$ cat src/rtl/el_add_buf.sv
// el_add_buf: dual-rail, level-encoded (2-phase) adder with a result FIFO.
// A complete input token on links A, B and C is summed, pushed into the FIFO
// and acknowledged. The FIFO head is then sent through a dual-rail output
// register whenever the sum and carry receivers have both acknowledged the
// previous output.
// Optional build macro: EL_ADD_BUF_SYNC_EN adds 2-flop synchronisers on
// in_a, in_b, in_c, ack_s_i and ack_c_i.
module el_add_buf #(
    parameter int WIDTH    = 8,
    parameter int DEPTH    = 4,
    parameter int RAIL_NUM = 2
) (
    input  logic                       clk,
    input  logic                       rst,
    input  logic [RAIL_NUM*WIDTH-1:0]  in_a,
    output logic                       ack_a_o,
    input  logic [RAIL_NUM*WIDTH-1:0]  in_b,
    output logic                       ack_b_o,
    input  logic [RAIL_NUM-1:0]        in_c,
    output logic                       ack_c_o,
    output logic [RAIL_NUM*WIDTH-1:0]  out_s,
    input  logic                       ack_s_i,
    output logic [RAIL_NUM-1:0]        out_c,
    input  logic                       ack_c_i,
    output logic [$clog2(DEPTH+1)-1:0] level
);
    localparam int LW = $clog2(DEPTH+1);
    localparam int PW = $clog2(DEPTH);
    localparam logic [LW-1:0] FULL_LEVEL = LW'(DEPTH);

    logic [RAIL_NUM*WIDTH-1:0] w_a;
    logic [RAIL_NUM*WIDTH-1:0] w_b;
    logic [RAIL_NUM-1:0]       w_c;
    logic                      w_ackS;
    logic                      w_ackC;

`ifdef EL_ADD_BUF_SYNC_EN
    logic [RAIL_NUM*WIDTH-1:0] r_aMeta;
    logic [RAIL_NUM*WIDTH-1:0] r_aSync;
    logic [RAIL_NUM*WIDTH-1:0] r_bMeta;
    logic [RAIL_NUM*WIDTH-1:0] r_bSync;
    logic [RAIL_NUM-1:0]       r_cMeta;
    logic [RAIL_NUM-1:0]       r_cSync;
    logic [1:0]                r_ackMeta;
    logic [1:0]                r_ackSync;

    // Two-flop synchronisers for every input coming from another timing domain
    always_ff @(posedge clk or negedge rst) begin
        if (!rst) begin
            r_aMeta   <= '0;
            r_aSync   <= '0;
            r_bMeta   <= '0;
            r_bSync   <= '0;
            r_cMeta   <= '0;
            r_cSync   <= '0;
            r_ackMeta <= '0;
            r_ackSync <= '0;
        end else begin
            r_aMeta   <= in_a;
            r_aSync   <= r_aMeta;
            r_bMeta   <= in_b;
            r_bSync   <= r_bMeta;
            r_cMeta   <= in_c;
            r_cSync   <= r_cMeta;
            r_ackMeta <= {ack_s_i, ack_c_i};
            r_ackSync <= r_ackMeta;
        end
    end

    assign w_a    = r_aSync;
    assign w_b    = r_bSync;
    assign w_c    = r_cSync;
    assign w_ackS = r_ackSync[1];
    assign w_ackC = r_ackSync[0];
`else
    assign w_a    = in_a;
    assign w_b    = in_b;
    assign w_c    = in_c;
    assign w_ackS = ack_s_i;
    assign w_ackC = ack_c_i;
`endif

    logic             r_inPh;
    logic             r_outPh;
    logic [LW-1:0]    r_level;
    logic [PW-1:0]    r_wrPtr;
    logic [PW-1:0]    r_rdPtr;
    logic [WIDTH:0]   r_outVal;
    logic [WIDTH:0]   r_mem [DEPTH];

    logic [WIDTH-1:0] w_aVal;
    logic [WIDTH-1:0] w_bVal;
    logic             w_cVal;
    logic             w_complete;
    logic [WIDTH:0]   w_sum;
    logic             w_push;
    logic             w_pop;
    logic             w_linkIdle;

    // Recover operand values and detect a token whose every bit has moved to the new phase
    always_comb begin
        w_complete = 1'b1;
        w_aVal     = '0;
        w_bVal     = '0;
        for (int i = 0; i < WIDTH; i++) begin
            w_aVal[i] = w_a[RAIL_NUM*i+1];
            w_bVal[i] = w_b[RAIL_NUM*i+1];
            if ((w_a[RAIL_NUM*i+1] ^ w_a[RAIL_NUM*i]) == r_inPh) begin
                w_complete = 1'b0;
            end
            if ((w_b[RAIL_NUM*i+1] ^ w_b[RAIL_NUM*i]) == r_inPh) begin
                w_complete = 1'b0;
            end
        end
        w_cVal = w_c[1];
        if ((w_c[1] ^ w_c[0]) == r_inPh) begin
            w_complete = 1'b0;
        end
    end

    assign w_sum      = {1'b0, w_aVal} + {1'b0, w_bVal} + {{WIDTH{1'b0}}, w_cVal};
    assign w_push     = w_complete && (r_level != FULL_LEVEL);
    assign w_linkIdle = (w_ackS == r_outPh) && (w_ackC == r_outPh);
    assign w_pop      = w_linkIdle && (r_level != '0);

    // Handshake phases, FIFO pointers/occupancy and the output register
    always_ff @(posedge clk or negedge rst) begin
        if (!rst) begin
            r_inPh   <= 1'b0;
            r_outPh  <= 1'b0;
            r_level  <= '0;
            r_wrPtr  <= '0;
            r_rdPtr  <= '0;
            r_outVal <= '0;
        end else begin
            if (w_push) begin
                r_inPh  <= ~r_inPh;
                r_wrPtr <= r_wrPtr + PW'(1);
            end
            if (w_pop) begin
                r_outPh  <= ~r_outPh;
                r_outVal <= r_mem[r_rdPtr];
                r_rdPtr  <= r_rdPtr + PW'(1);
            end
            case ({w_push, w_pop})
                2'b10:   r_level <= r_level + LW'(1);
                2'b01:   r_level <= r_level - LW'(1);
                default: r_level <= r_level;
            endcase
        end
    end

    // FIFO storage needs no reset because the pointers define what is valid
    always_ff @(posedge clk) begin
        if (w_push) begin
            r_mem[r_wrPtr] <= w_sum;
        end
    end

    // Re-encode the held result as dual-rail with the current output phase
    always_comb begin
        out_s = '0;
        for (int i = 0; i < WIDTH; i++) begin
            out_s[RAIL_NUM*i+1] = r_outVal[i];
            out_s[RAIL_NUM*i]   = r_outVal[i] ^ r_outPh;
        end
        out_c = {r_outVal[WIDTH], r_outVal[WIDTH] ^ r_outPh};
    end

    assign ack_a_o = r_inPh;
    assign ack_b_o = r_inPh;
    assign ack_c_o = r_inPh;
    assign level   = r_level;

endmodule

$ cat config.mk
export PLATFORM = ihp-sg13g2
export DESIGN_NAME = el_add_buf
export DESIGN_NICKNAME = d
export VERILOG_FILES = /design/src/rtl/el_add_buf.sv
export SDC_FILE = /design/constraint.sdc
export NUM_CORES = 1
export LEC_CHECK = 0
export BUFFER_PORTS_ARGS = -buffer_cell sg13g2_buf_4
export CAP_MARGIN = 40
export CELL_PAD_IN_SITES_DETAIL_PLACEMENT = 0
export CELL_PAD_IN_SITES_GLOBAL_PLACEMENT = 1
export CORE_MARGIN = 20
export CORE_UTILIZATION = 50
export CTS_CLUSTER_SIZE = 7
export DETAILED_ROUTE_END_ITERATION = 6
export GPL_ROUTABILITY_DRIVEN = 0
export GPL_TIMING_DRIVEN = 0
export PLACE_DENSITY_LB_ADDON = 0.1
export RECOVER_POWER = 100
export SLEW_MARGIN = 20
export SYNTH_ARGS = -nofsm -noshare
export SYNTH_HDL_FRONTEND = slang
export SYNTH_SLANG_ARGS = --single-unit
$ cat constraint.sdc
create_clock -name clk -period 3.24 [get_ports clk]
set_clock_uncertainty 0.2 [all_clocks]
set_input_delay 0.162 -clock clk [delete_from_list [all_inputs] [get_ports clk]]
set_output_delay 0.162 -clock clk [all_outputs]
set_load 0.02 [all_outputs]
# Word level (Yosys, flattened, before mapping)
# Memory sizes are Yosys's and may differ from the RTL's. A register that Yosys moved wholly into a read port is not among the register bits.
# Cells that the tools add are included.
# word_totals
ff_bits	9
ramBits	36
out_inout_bits	24
mem_count	1
# classes
addsub	6
n_eq_ne	22
mux	20
bitwise_logic	28
reduce_logical	6
# mem_list
name	words	word_bits	read_ports	rd_ports_with_merged_regs	write_ports	line	text
r_mem	4	9	1	1	1	89	logic [WIDTH:0] r_mem [DEPTH];
# ops
operator	count
$xor A1 B1 Y1	26
$eq A1 B1 Y1	19
$mux W1	19
$add A8 B8 Y9	1
$add A9 B1 Y9	1
$pmux W3 S2	1
$add A2 B1 Y2 const B	2
$add A3 B1 Y3 const B	1
$logic_and A1 B1 Y1	3
$ne A3 B3 Y1 const B	1
$reduce_bool A3 Y1	1
$sub A3 B1 Y3 const B	1
$eq A2 B1 Y1 const B	1
$eq A2 B2 Y1 const B	1
$not A1 Y1	2
$reduce_bool A2 Y1	1
$logic_not A1 Y1	1

# Depth between registers and ports, before layout
# Gate-level depths: netlist of run 1.
# logic_depth
word_depth	22
mapped_depth	9
ltp_nobuf	7

# Worst setup path before layout of run 1
# Ideal clock, no wire load.
# synth_path
kind	input-to-reg
start	input port in_b[5]
end	memory r_mem[0][7] (netlist name)
arrival_ns	1.282
required_time_ns	2.918
path_slack_ns	1.636
cell_stages	8
path_buffers	1
cell_sequence	xnor2_1 -> nand4_1 -> or4_1 -> a21oi_2 -> nor2b_2 -> nor2b_2 -> buf_8 -> mux2_1
# synth_between
elab_chain_len	17
# synth_lines
item	line	text
start, declared	17	input logic [RAIL_NUM*WIDTH-1:0] in_b,
$xor A1 B1 Y1	111	if ((w_b[RAIL_NUM*i+1] ^ w_b[RAIL_NUM*i]) == r_inPh) begin
$eq A1 B1 Y1	111	
$mux W1	111	
$mux W1	108	if ((w_a[RAIL_NUM*i+1] ^ w_a[RAIL_NUM*i]) == r_inPh) begin
$mux W1	111	
$mux W1	108	
$mux W1	111	
$mux W1	108	
$mux W1	111	
$mux W1	108	
$mux W1	111	
$mux W1	108	
$mux W1	111	
$mux W1	116	if ((w_c[1] ^ w_c[0]) == r_inPh) begin
$logic_and A1 B1 Y1	122	assign w_push = w_complete && (r_level != FULL_LEVEL);
$mux W1	155	if (w_push) begin
$mux W1 (implied by the code)	156	r_mem[r_wrPtr] <= w_sum;
end, declared	89	
# Parallel ways exist; a longest one is shown, timed or not.

# Final worst setup path of run 1
# layout_path
start	register r_inPh (netlist: ack_a_o)
end	memory r_mem[1][0] (netlist name)
# layout_between
elab_chain_len	21
# layout_lines
item	line	text
start, declared	83	logic r_inPh;
start signal, assigned	137	r_inPh <= ~r_inPh;
$eq A1 B1 Y1	108	
$mux W1	108	
$mux W1	111	
$mux W1	108	
$mux W1	111	
$mux W1	108	
$mux W1	111	
$mux W1	108	
(+5 left out)	-	
$mux W1	108	
$mux W1	111	
$mux W1	108	
$mux W1	111	
$mux W1 (*)	116	
$logic_and A1 B1 Y1 (*)	122	
$mux W1 (*)	155	
$mux W1 (implied by the code) (*)	156	
# Every way passes the cells marked *; elsewhere a longest branch is shown, timed or not.

==> results_dict.tcl, run 1 <==
set metrics [dict create \
    coreArea_um2 10700 \
    maxCapViolations 0 \
    routedWlPerCell_um 27.7 \
    fp.dieW_um 145 \
    vias_per_cell 5.96 \
    synth_warnings 1 \
    post-place-ws_ns 1.06 \
    multi_input_area_um2 2760 \
    cp-startpoint "ack_a_o" \
    p_comb_frac 0.282 \
    cts_buffers 9 \
    min_period_ns 2.16 \
    nNetsFinal 423 \
    reg2reg_to "r_mem[1][0]" \
    reg2reg_from "ack_a_o" \
    grt_pass1_wl_um 16600 \
    rsz0062_at_grt "false" \
    worst_slew_pin_slew_ns 0.393 \
    fmaxAchievable_ghz 0.463 \
    placed_area_um2 6770 \
    rows 27 \
    drv_fanout 0 \
    start_util 0.519 \
    grt_overflow 0 \
    regArea_um2 2650 \
    required_ns 3.15 \
    n_antenna_cell 0 \
    crit_end "r_mem[1][0]" \
    taps 0 \
    drt_iter0_markers 102 \
    synth-seq-cells 54 \
    drive_gt1_frac 0.117 \
    cp-end-kind "flop" \
    finalSetupTns_ns 0 \
    drt_first_pass_iters 4 \
    fin_crit_sh 0.667 \
    die_area_um2 21200 \
    grt_pass1_vias 2465 \
    crit_path_start_kind "flop" \
    ys_seq_area_frac 0.476 \
    ant_nets 0 \
    ctsResizeCount 0 \
    reg2regPathDepth 9 \
    die_h_um 145 \
    grt_max_degree 9 \
    swShare 0.227 \
    synthCells 264 \
    setup_viol 0 \
    power.internal_mw 1.30 \
    p_seq_frac 0.574 \
    crit_fanout 8 \
    num_vias 2293 \
    drv_slew 0 \
    max-clock-path-buffers 2 \
    slew_headroom 0.843 \
    finalHoldViolations 0 \
    synth_area_per_cell_um2 21.1 \
    p_per_area_nw_per_um2 250 \
    pwr-share-clk 0.144 \
    port-buffer-count 60 \
    syn-cell-area_um2 5560 \
    reg2reg_slack_ns 1.08 \
    clock-sinks 54 \
    post-route-drc-count 0 \
    routed_wl_um 10700 \
    syn_to_final_growth_pct 21.7 \
    path_clk_slew_ns 0.05 \
    synth_cell_types 32 \
    n_fill_cell 552 \
    clk_latency_ns 0.23 \
    setup_slack_ns 1.08 \
    finalPower_mw 1.69 \
    netSwitchingPower_mw 0.384 \
    grtUsageTotal 0.0708 \
    cts_tree "built" \
    pin_count 62 \
    dp_hpwl_um 8720 \
    status "complete, no violations" \
    antenna_found_initial 0 \
    root_buffer "buf_4" \
    peakVddDrop_uv 1860 \
    crit_type "flop to flop" \
    final_area_um2 6770 \
    p_leak_nw 283 \
    htreeDepth 3 \
    worstPathArrival_ns 2.07 \
    hp-class "input port to flop" \
]
==> cells in the final DEF, fill, tap and decap left out, types with 3 or more instances in the layout <==
master / instances
nand2_1: 10
mux2_1: 46
tiehi: 36
nor2_1: 11
nor3_1: 4
buf_1: 45
nor4_1: 8
a221oi_1: 3
dfrbpq_1: 54
o21ai_1: 13
xor2_1: 17
mux4_1: 9
a21oi_1: 7
nand4_1: 10
inv_1: 7
a21o_1: 3
xnor2_1: 33
nand3_1: 3
buf_4: 43
dlygate4sd3_1: 3
==> worst min path at each step <==
| stage | end | cells past startpoint | startpoint |
|---|---|---|---|
| 2_1_floorplan | r_outPh | 1 | ack_c_i |
| 4_1_cts | r_mem[2][0] | 3 | in_a[1] |
| 6_report | r_mem[2][0] | 3 | in_a[1] |
| 5_1_grt | r_mem[2][0] | 3 | in_a[1] |
| 3_5_place_dp | level[2] | 1 | level[2] |
| 3_3_place_gp | level[2] | 1 | level[2] |
==> routing by layer <==
layer   global-route usage  routed length [µm]  vias to the layer above  share of wire
Metal3               0.111                4890                       42           0.46
Metal2               0.180                5540                     1030           0.52
Metal1                   -                   -                     1218              -
Metal5                   0                   7                        -        0.00066
Metal4                   0                 222                        3          0.021
==> critical path: stages (launching register included) <==
cell           delay (ns)
dfrbpq_1             0.20
buf_1                0.16
nand4_1              0.12
or4_1                0.20
a21oi_1              0.28
nor2b_1              0.19
nand2_1              0.06
dlygate4sd2_1        0.24
buf_1                0.21
mux2_1               0.19
==> flip-flops by register name (all words and copies together), names as in the netlist <==
signal    count
r_mem        36
r_outVal      9
level         3
r_rdPtr       2
r_wrPtr       2
ack_a_o       1
r_outPh       1
==> per-stage QoR <==
| step | hold WS (ns) | std cells | utilization |
|---|---|---|---|
| floorplan | 0.0437 | 299 | - |
| global placement | 0.102 | 359 | 0.623 |
| detailed placement | 0.109 | 371 | 0.631 |
| CTS | 0.0729 | 385 | 0.649 |
| global route | 0.0907 | 385 | 0.631 |
| finish | 0.0830 | 385 | 0.631 |
==> synthesized netlist by cell type <==
cell type	instances	area (µm²)
nand3b_1	2	25.4
buf_4	1	14.5
a221oi_1	3	43.5
buf_2	3	27.2
nor2_1	11	79.8
or3_1	1	12.7
nand2_1	10	72.6
inv_1	5	27.2
nor3_1	4	36.3
a22oi_1	2	21.7
nand4_1	10	109
and3_1	2	25.4
buf_1	6	43.5
or2_1	1	9.07
mux2_1	46	835
and4_1	1	14.5
and2_1	1	9.07
nand3_1	3	27.2
mux4_1	9	343
nor2b_2	2	25.4
tiehi	1	7.26
a21oi_2	1	14.5
a21oi_1	6	54.4
xor2_1	17	247
o21ai_1	13	118
or4_1	2	29.0
dfrbpq_1	54	2650
buf_8	1	23.6
a21o_1	3	38.1
xnor2_1	33	479
nor4_1	8	87.1
nand2b_1	2	18.1
==> layout make-up <==
cell class	instances	share of cell area
flip-flops and latches	54	0.391
multi-input cells	193	0.408
plain buffers	11	0.0155
tie cells	36	0.0386
clock buffers	9	0.0193
clock inverters	2	0.00161
repair buffers	75	0.122
inverters	5	0.00402
==> power by group through the flow <==
stage	sequential, mW	clock, mW	combinational, mW
floorplan	0.988	0	0.329
global placement	0.982	0	0.494
detailed placement	0.984	0	0.516
CTS	0.970	0.249	0.525
global route	0.972	0.271	0.512
finish	0.969	0.244	0.475
==> timing repair <==
item / 4_1_cts / 5_1_grt
hold endpoints to repair: 4 / 0
hold buffers: 3 / 0
setup buffers: 0 / 0
==> kinds of logic (layout without fill, tap and decap cells) <==
family                    after synthesis  count (layout)  share of synthesized area
xor gates and xnor gates               50              50                      0.130
muxes                                  55              55                      0.212
and+or+nand+nor                        60              60                      0.104
AOI/OAI and AO/OA                      28              28                     0.0522
other                                   1              36                    0.00130
buffers and inverters                  16             102                     0.0245
DFF                                    54              54                      0.476
(Power assumes the default switching activity.)
==> inputs of run 2 (changes only) <==
- ABC_AREA: default -> 1
- CORE_UTILIZATION: 50 -> 44
- clock period: 3.24 -> 2.3 ns (I/O delays scaled with it)
==> run 2 against run 1 <==
Register-to-register slack worse by 0.78 ns. Sequential power up 53%. Critical path depth up 3. Die area up 9.4%. Cell count up 25%. Synthesized cell count up 35%. Sequential cell count unchanged. Combinational power up 110%. Area after synthesis down 0.46%.
==> results_dict.tcl, run 2 <==
set metrics [dict create \
    hp-class "input port to flop" \
    routedWlPerCell_um 22.8 \
    rsz0062_at_grt "false" \
    ys_top_cells_by_area "dfrbpq_1 48%, o21ai_1 10%, nand2_1 9.6%, xnor2_1 8.1%, xor2_1 4.2%" \
    n_antenna_cell 0 \
    grt_pass1_vias 2765 \
    synth_area_leader_cell "dfrbpq_1" \
    synth_common_cells "73 x nand2_1, 61 x o21ai_1, 54 x dfrbpq_1, 31 x xnor2_1, 22 x inv_1" \
    required_ns 2.20 \
    dp_hpwl_um 9030 \
    drv_fanout 0 \
    cp-end-kind "flop" \
    layout_common_cells "74 x nand2_1, 61 x o21ai_1, 54 x dfrbpq_1" \
    drt_iter0_markers 122 \
    slew_headroom 0.880 \
    final_area_um2 6740 \
    grt_overflow 0 \
    worstPathArrival_ns 1.89 \
    p_leak_nw 350 \
    post-route-drc-count 0 \
    cp-startpoint "ack_a_o" \
    ys_seq_area_frac 0.478 \
    crit_path_start_kind "flop" \
    reg2reg_to "r_mem[1][5]" \
    synth-seq-cells 54 \
    reg2reg_from "ack_a_o" \
    regMostFlops "r_mem" \
    post-place-ws_ns 0.375 \
    antenna_found_initial 0 \
    fmaxAchievable_ghz 0.501 \
    cp_slowest_stage_delay_ns 0.21 \
    finalSetupTns_ns 0 \
    reg2regPathDepth 12 \
    die_h_um 152 \
    min_path_cells 5 \
    maxCapViolations 0 \
    synth_warnings 1 \
    grtUsageTotal 0.0657 \
    grt_max_degree 9 \
    finalPower_mw 2.80 \
    max-clock-path-buffers 2 \
    clock-sinks 54 \
    drt_first_pass_iters 4 \
    placed_area_um2 6790 \
    fin_crit_sh 0.868 \
    hold-worst-slack_ns 0.0221 \
    num_vias 2635 \
    cp_common_cell "buf_1" \
    port-buffer-count 61 \
    syn_to_final_growth_pct 21.8 \
    stdcell_count 480 \
    syn-cell-area_um2 5540 \
    min_to "r_mem[2][8]" \
    grt_pass1_wl_um 17300 \
    rows 28 \
    setup_slack_ns 0.303 \
    worst_slew_pin_slew_ns 0.300 \
    clk_latency_ns 0.23 \
    htreeDepth 3 \
    setup_viol 0 \
    fp.dieW_um 152 \
    cpMaxStageDelayCell "dfrbpq_1" \
    synthCells 357 \
    start_util 0.468 \
    hp-start "in_b[15]" \
    dp.cells 468 \
    p_per_area_nw_per_um2 415 \
    coreArea_um2 11800 \
    cts_tree "built" \
    synth_most_common_cell "nand2_1" \
    min_period_ns 2.00 \
    synthFlopType "dfrbpq_1" \
    synth_cell_types 26 \
    finalHoldViolations 0 \
    synth_top_cell_area_share 0.478 \
    crit_chain "buf_1 > nand4_1 > nor4_1 > nand2b_1 > nand2_1 > nor2_1 > inv_2 > nor2_2 > inv_4 > buf_8 > buf_1 > o21ai_1" \
    final_util 0.570 \
    path_clk_slew_ns 0.05 \
    root_buffer "buf_4" \
    pin_count 62 \
    die_area_um2 23200 \
    synth_area_per_cell_um2 15.5 \
    cts_buffers 9 \
    crit_fanout 8 \
    drv_slew 0 \
    ant_nets 0 \
    taps 0 \
    n_fill_cell 663 \
    nNetsFinal 518 \
    crit_type "flop to flop" \
    drive_gt1_frac 0.106 \
    status "complete, no violations" \
    routed_wl_um 10900 \
    largest_reg_flops 36 \
    vias_per_cell 5.49 \
    ctsResizeCount 0 \
    final_common_cell "nand2_1" \
    reg2reg_slack_ns 0.30 \
    peakVddDrop_uv 6630 \
]
==> run 2: final cells by class <==
| class | instances | area, µm² | share of cell area |
|---|---|---|---|
| flip-flops and latches | 54 | 2650 | 0.392 |
| tie cells | 36 | 261 | 0.0387 |
| repair buffers | 77 | 829 | 0.123 |
| clock buffers | 9 | 131 | 0.0194 |
| clock inverters | 2 | 10.9 | 0.00161 |
| plain buffers | 15 | 127 | 0.0188 |
| inverters | 24 | 138 | 0.0204 |
| multi-input cells | 263 | 2600 | 0.386 |
==> run 2: kinds of logic after synthesis <==
kind of cell | Yosys count | synth area share
XOR/XNOR | 47 | 0.123
flip-flops | 54 | 0.478
AO/OA/AOI/OAI | 73 | 0.121
buffers and inverters | 39 | 0.0498
AND/OR/NAND/NOR | 134 | 0.198
other | 1 | 0.00131
multiplexers | 9 | 0.0295
==> run 2: layer usage <==
metal   wire length (µm)  global-route usage  vias up
Metal1                 -                   -     1443
Metal2              5550               0.154     1154
Metal3              5200               0.113       36
Metal4               147                   0        2
Metal5                15                   0        -
==> run 2: critical path, delay by kind of cell (launching register included) <==
kind / cells / cell delay [ns]
buffers and inverters: 5 / 0.53
AO/OA/AOI/OAI: 1 / 0.13
flip-flops: 1 / 0.21
AND/OR/NAND/NOR: 6 / 0.80
==> run 2: how the worst max path moves through the flow <==
stage | cells after the start | endpoint | slack, ns
finish | 12 | r_mem[1][5] | 0.30
global route | 12 | r_mem[1][5] | 0.14
global placement | 12 | r_mem[1][5] | 0.60
detailed placement | 13 | r_mem[1][5] | 0.37
floorplan | 10 | r_mem[1][3] | 0.79
CTS | 12 | r_mem[1][5] | 0.39
==> run 2: power by group <==
part	total (mW)	internal, mW	switching [mW]
logic	0.982	0.386	0.596
clock network	0.338	0.147	0.190
registers	1.48	1.43	0.0487
total	2.80	1.97	0.835
==> run 2: timing repair <==
action,in CTS,in global routing
hold endpoints to repair,2,0
hold buffers,1,0
setup buffers,0,0
==> inputs of run 3 (changes only) <==
- ABC_AREA: 1 -> default
- CORE_UTILIZATION: 44 -> 50
- clock period: 2.3 -> 2.4 ns (I/O delays scaled with it)
==> run 3 against run 2 <==
First-iteration DRC count shrank 20%. Fmax shrank 2.3%. Sequential share of layout area shrank 0.17 points. Largest cell class is now multi-input combinational cells. Largest power group unchanged.
==> results_dict.tcl, run 3 (synthesized netlist as in run 1, its figures left out) <==
set metrics [dict create \
    status "complete, no violations" \
    drv_slew 0 \
    min_period_ns 2.04 \
    metal2Wirelength_um 5600 \
    setup_viol 0 \
    finalHoldViolations 0 \
    setup_slack_ns 0.356 \
    post-route-drc-count 0 \
    rows 27 \
    largest_reg_flops 36 \
    crit_type "flop to flop" \
    antenna_found_initial 0 \
    regArea_um2 2650 \
    clk_latency_ns 0.23 \
    p_leak_nw 282 \
    fp.dieW_um 145 \
    crit_path_start_kind "flop" \
    cts_buffers 9 \
    rsz0062_at_grt "false" \
    final_common_cell "dfrbpq_1" \
    clock-sinks 54 \
    crit_chain "buf_1 > nor4_1 > nand4_1 > a21oi_2 > nor2b_1 > nand2_1 > dlygate4sd2_1 > buf_1 > mux2_1" \
    num_vias 2285 \
    drv_fanout 0 \
    drt_iter0_markers 98 \
    fin_crit_sh 0.852 \
    post-place-ws_ns 0.265 \
    placed_area_um2 6770 \
    cp_slowest_stage_delay_ns 0.24 \
    start_util 0.519 \
    wl_metal4_um 168 \
    n_antenna_cell 0 \
    nNetsFinal 423 \
    grt_pass1_vias 2465 \
    taps 0 \
    dp_hpwl_um 8720 \
    peakVddDrop_uv 2510 \
    grtUsageTotal 0.0708 \
    drive_gt1_frac 0.119 \
    port-buffer-count 60 \
    multi_input_area_um2 2770 \
    required_ns 2.32 \
    n_fill_cell 552 \
    worst_slew_pin_slew_ns 0.393 \
    path_clk_slew_ns 0.05 \
    vias_per_cell 5.94 \
    finalPower_mw 2.28 \
    routedWlPerCell_um 27.7 \
    htreeDepth 3 \
    p_per_area_nw_per_um2 337 \
    final_area_um2 6770 \
    ant_nets 0 \
    cpMaxStageDelayCell "dlygate4sd2_1" \
    slew_headroom 0.843 \
    fmaxAchievable_ghz 0.489 \
    regMostFlops "r_mem" \
    maxCapViolations 0 \
    grt_pass1_wl_um 16600 \
    coreArea_um2 10700 \
    root_buffer "buf_4" \
    hp-class "input port to flop" \
    die_area_um2 21200 \
    finalSetupTns_ns 0 \
    grt_overflow 0 \
    dr_wl_metal3_um 4900 \
    grt_max_degree 9 \
    layout_common_cells "54 x dfrbpq_1, 46 x mux2_1, 45 x buf_1" \
    die_h_um 145 \
    pin_count 62 \
    worstPathArrival_ns 1.96 \
    routed_wl_um 10700 \
    syn_to_final_growth_pct 21.8 \
    cp_common_cell "buf_1" \
    cp-end-kind "flop" \
    drt_first_pass_iters 4 \
    cts_tree "built" \
    final_util 0.631 \
    max-clock-path-buffers 2 \
    crit_fanout 8 \
]
run 3: changes by cell type in the layout (fill, tap and decap cells not counted), sizes merged, moves of 10 or more:
cell   previous run  this run
nand3            13         3
nand2            75        10
o21ai            61        13
inv              26         7
buf             100        90
mux2              9        46
run 3: critical path, delay by kind of cell (launching register included):
family | cells | cell delay [ns]
AO/OA/AOI/OAI | 1 | 0.19
flip-flops | 1 | 0.19
buffers and inverters | 3 | 0.59
multiplexers | 1 | 0.19
AND/OR/NAND/NOR | 4 | 0.57
run 3: cell type report:
class / instances / share of cell area
Clock buffer: 9 / 0.0193
Clock inverter: 2 / 0.00161
Inverter: 5 / 0.00402
Buffer: 11 / 0.0155
Tie cell: 36 / 0.0386
Multi-Input combinational cell: 193 / 0.409
Sequential cell: 54 / 0.391
Timing Repair Buffer: 75 / 0.122
run 3: timing repair:
item	4_1_cts	5_1_grt
hold buffers	3	0
hold endpoints to repair	4	0
setup buffers	0	0
setup endpoints to repair	0	0
resized for setup	0	0
run 3: per-layer routing:
layer | part of all wire | track usage | vias to the layer above
Metal1 | - | - | 1216
Metal2 | 0.52 | 0.180 | 1033
Metal3 | 0.46 | 0.111 | 36
Metal4 | 0.016 | 0 | 0
Metal5 | 0 | 0 | -
run 3: path summary, 6_finish.rpt:
kind,start,to,slack (ns),cells after the start
max,ack_a_o,r_mem[1][0],0.36,9
min,in_a[1],r_mem[2][0],0.04,3
max reg2reg,ack_a_o,r_mem[1][0],0.36,9
min reg2reg,level[2],level[2],0.12,1
max in group asynchronous,rst,r_outVal[0],1.04,4
min in group asynchronous,rst,r_outVal[7],0.35,2
run 3: where the power goes:
part           internal [mW]  switching [mW]
combinational          0.340           0.302
clock                  0.141           0.189
sequential              1.28          0.0293
run 3: per-stage QoR:
step | std cells | hold WS, ns
floorplan | 299 | 0.00169
global placement | 359 | 0.0820
CTS | 385 | 0.0309
detailed placement | 371 | 0.0862
finish | 385 | 0.0381
global route | 385 | 0.0487
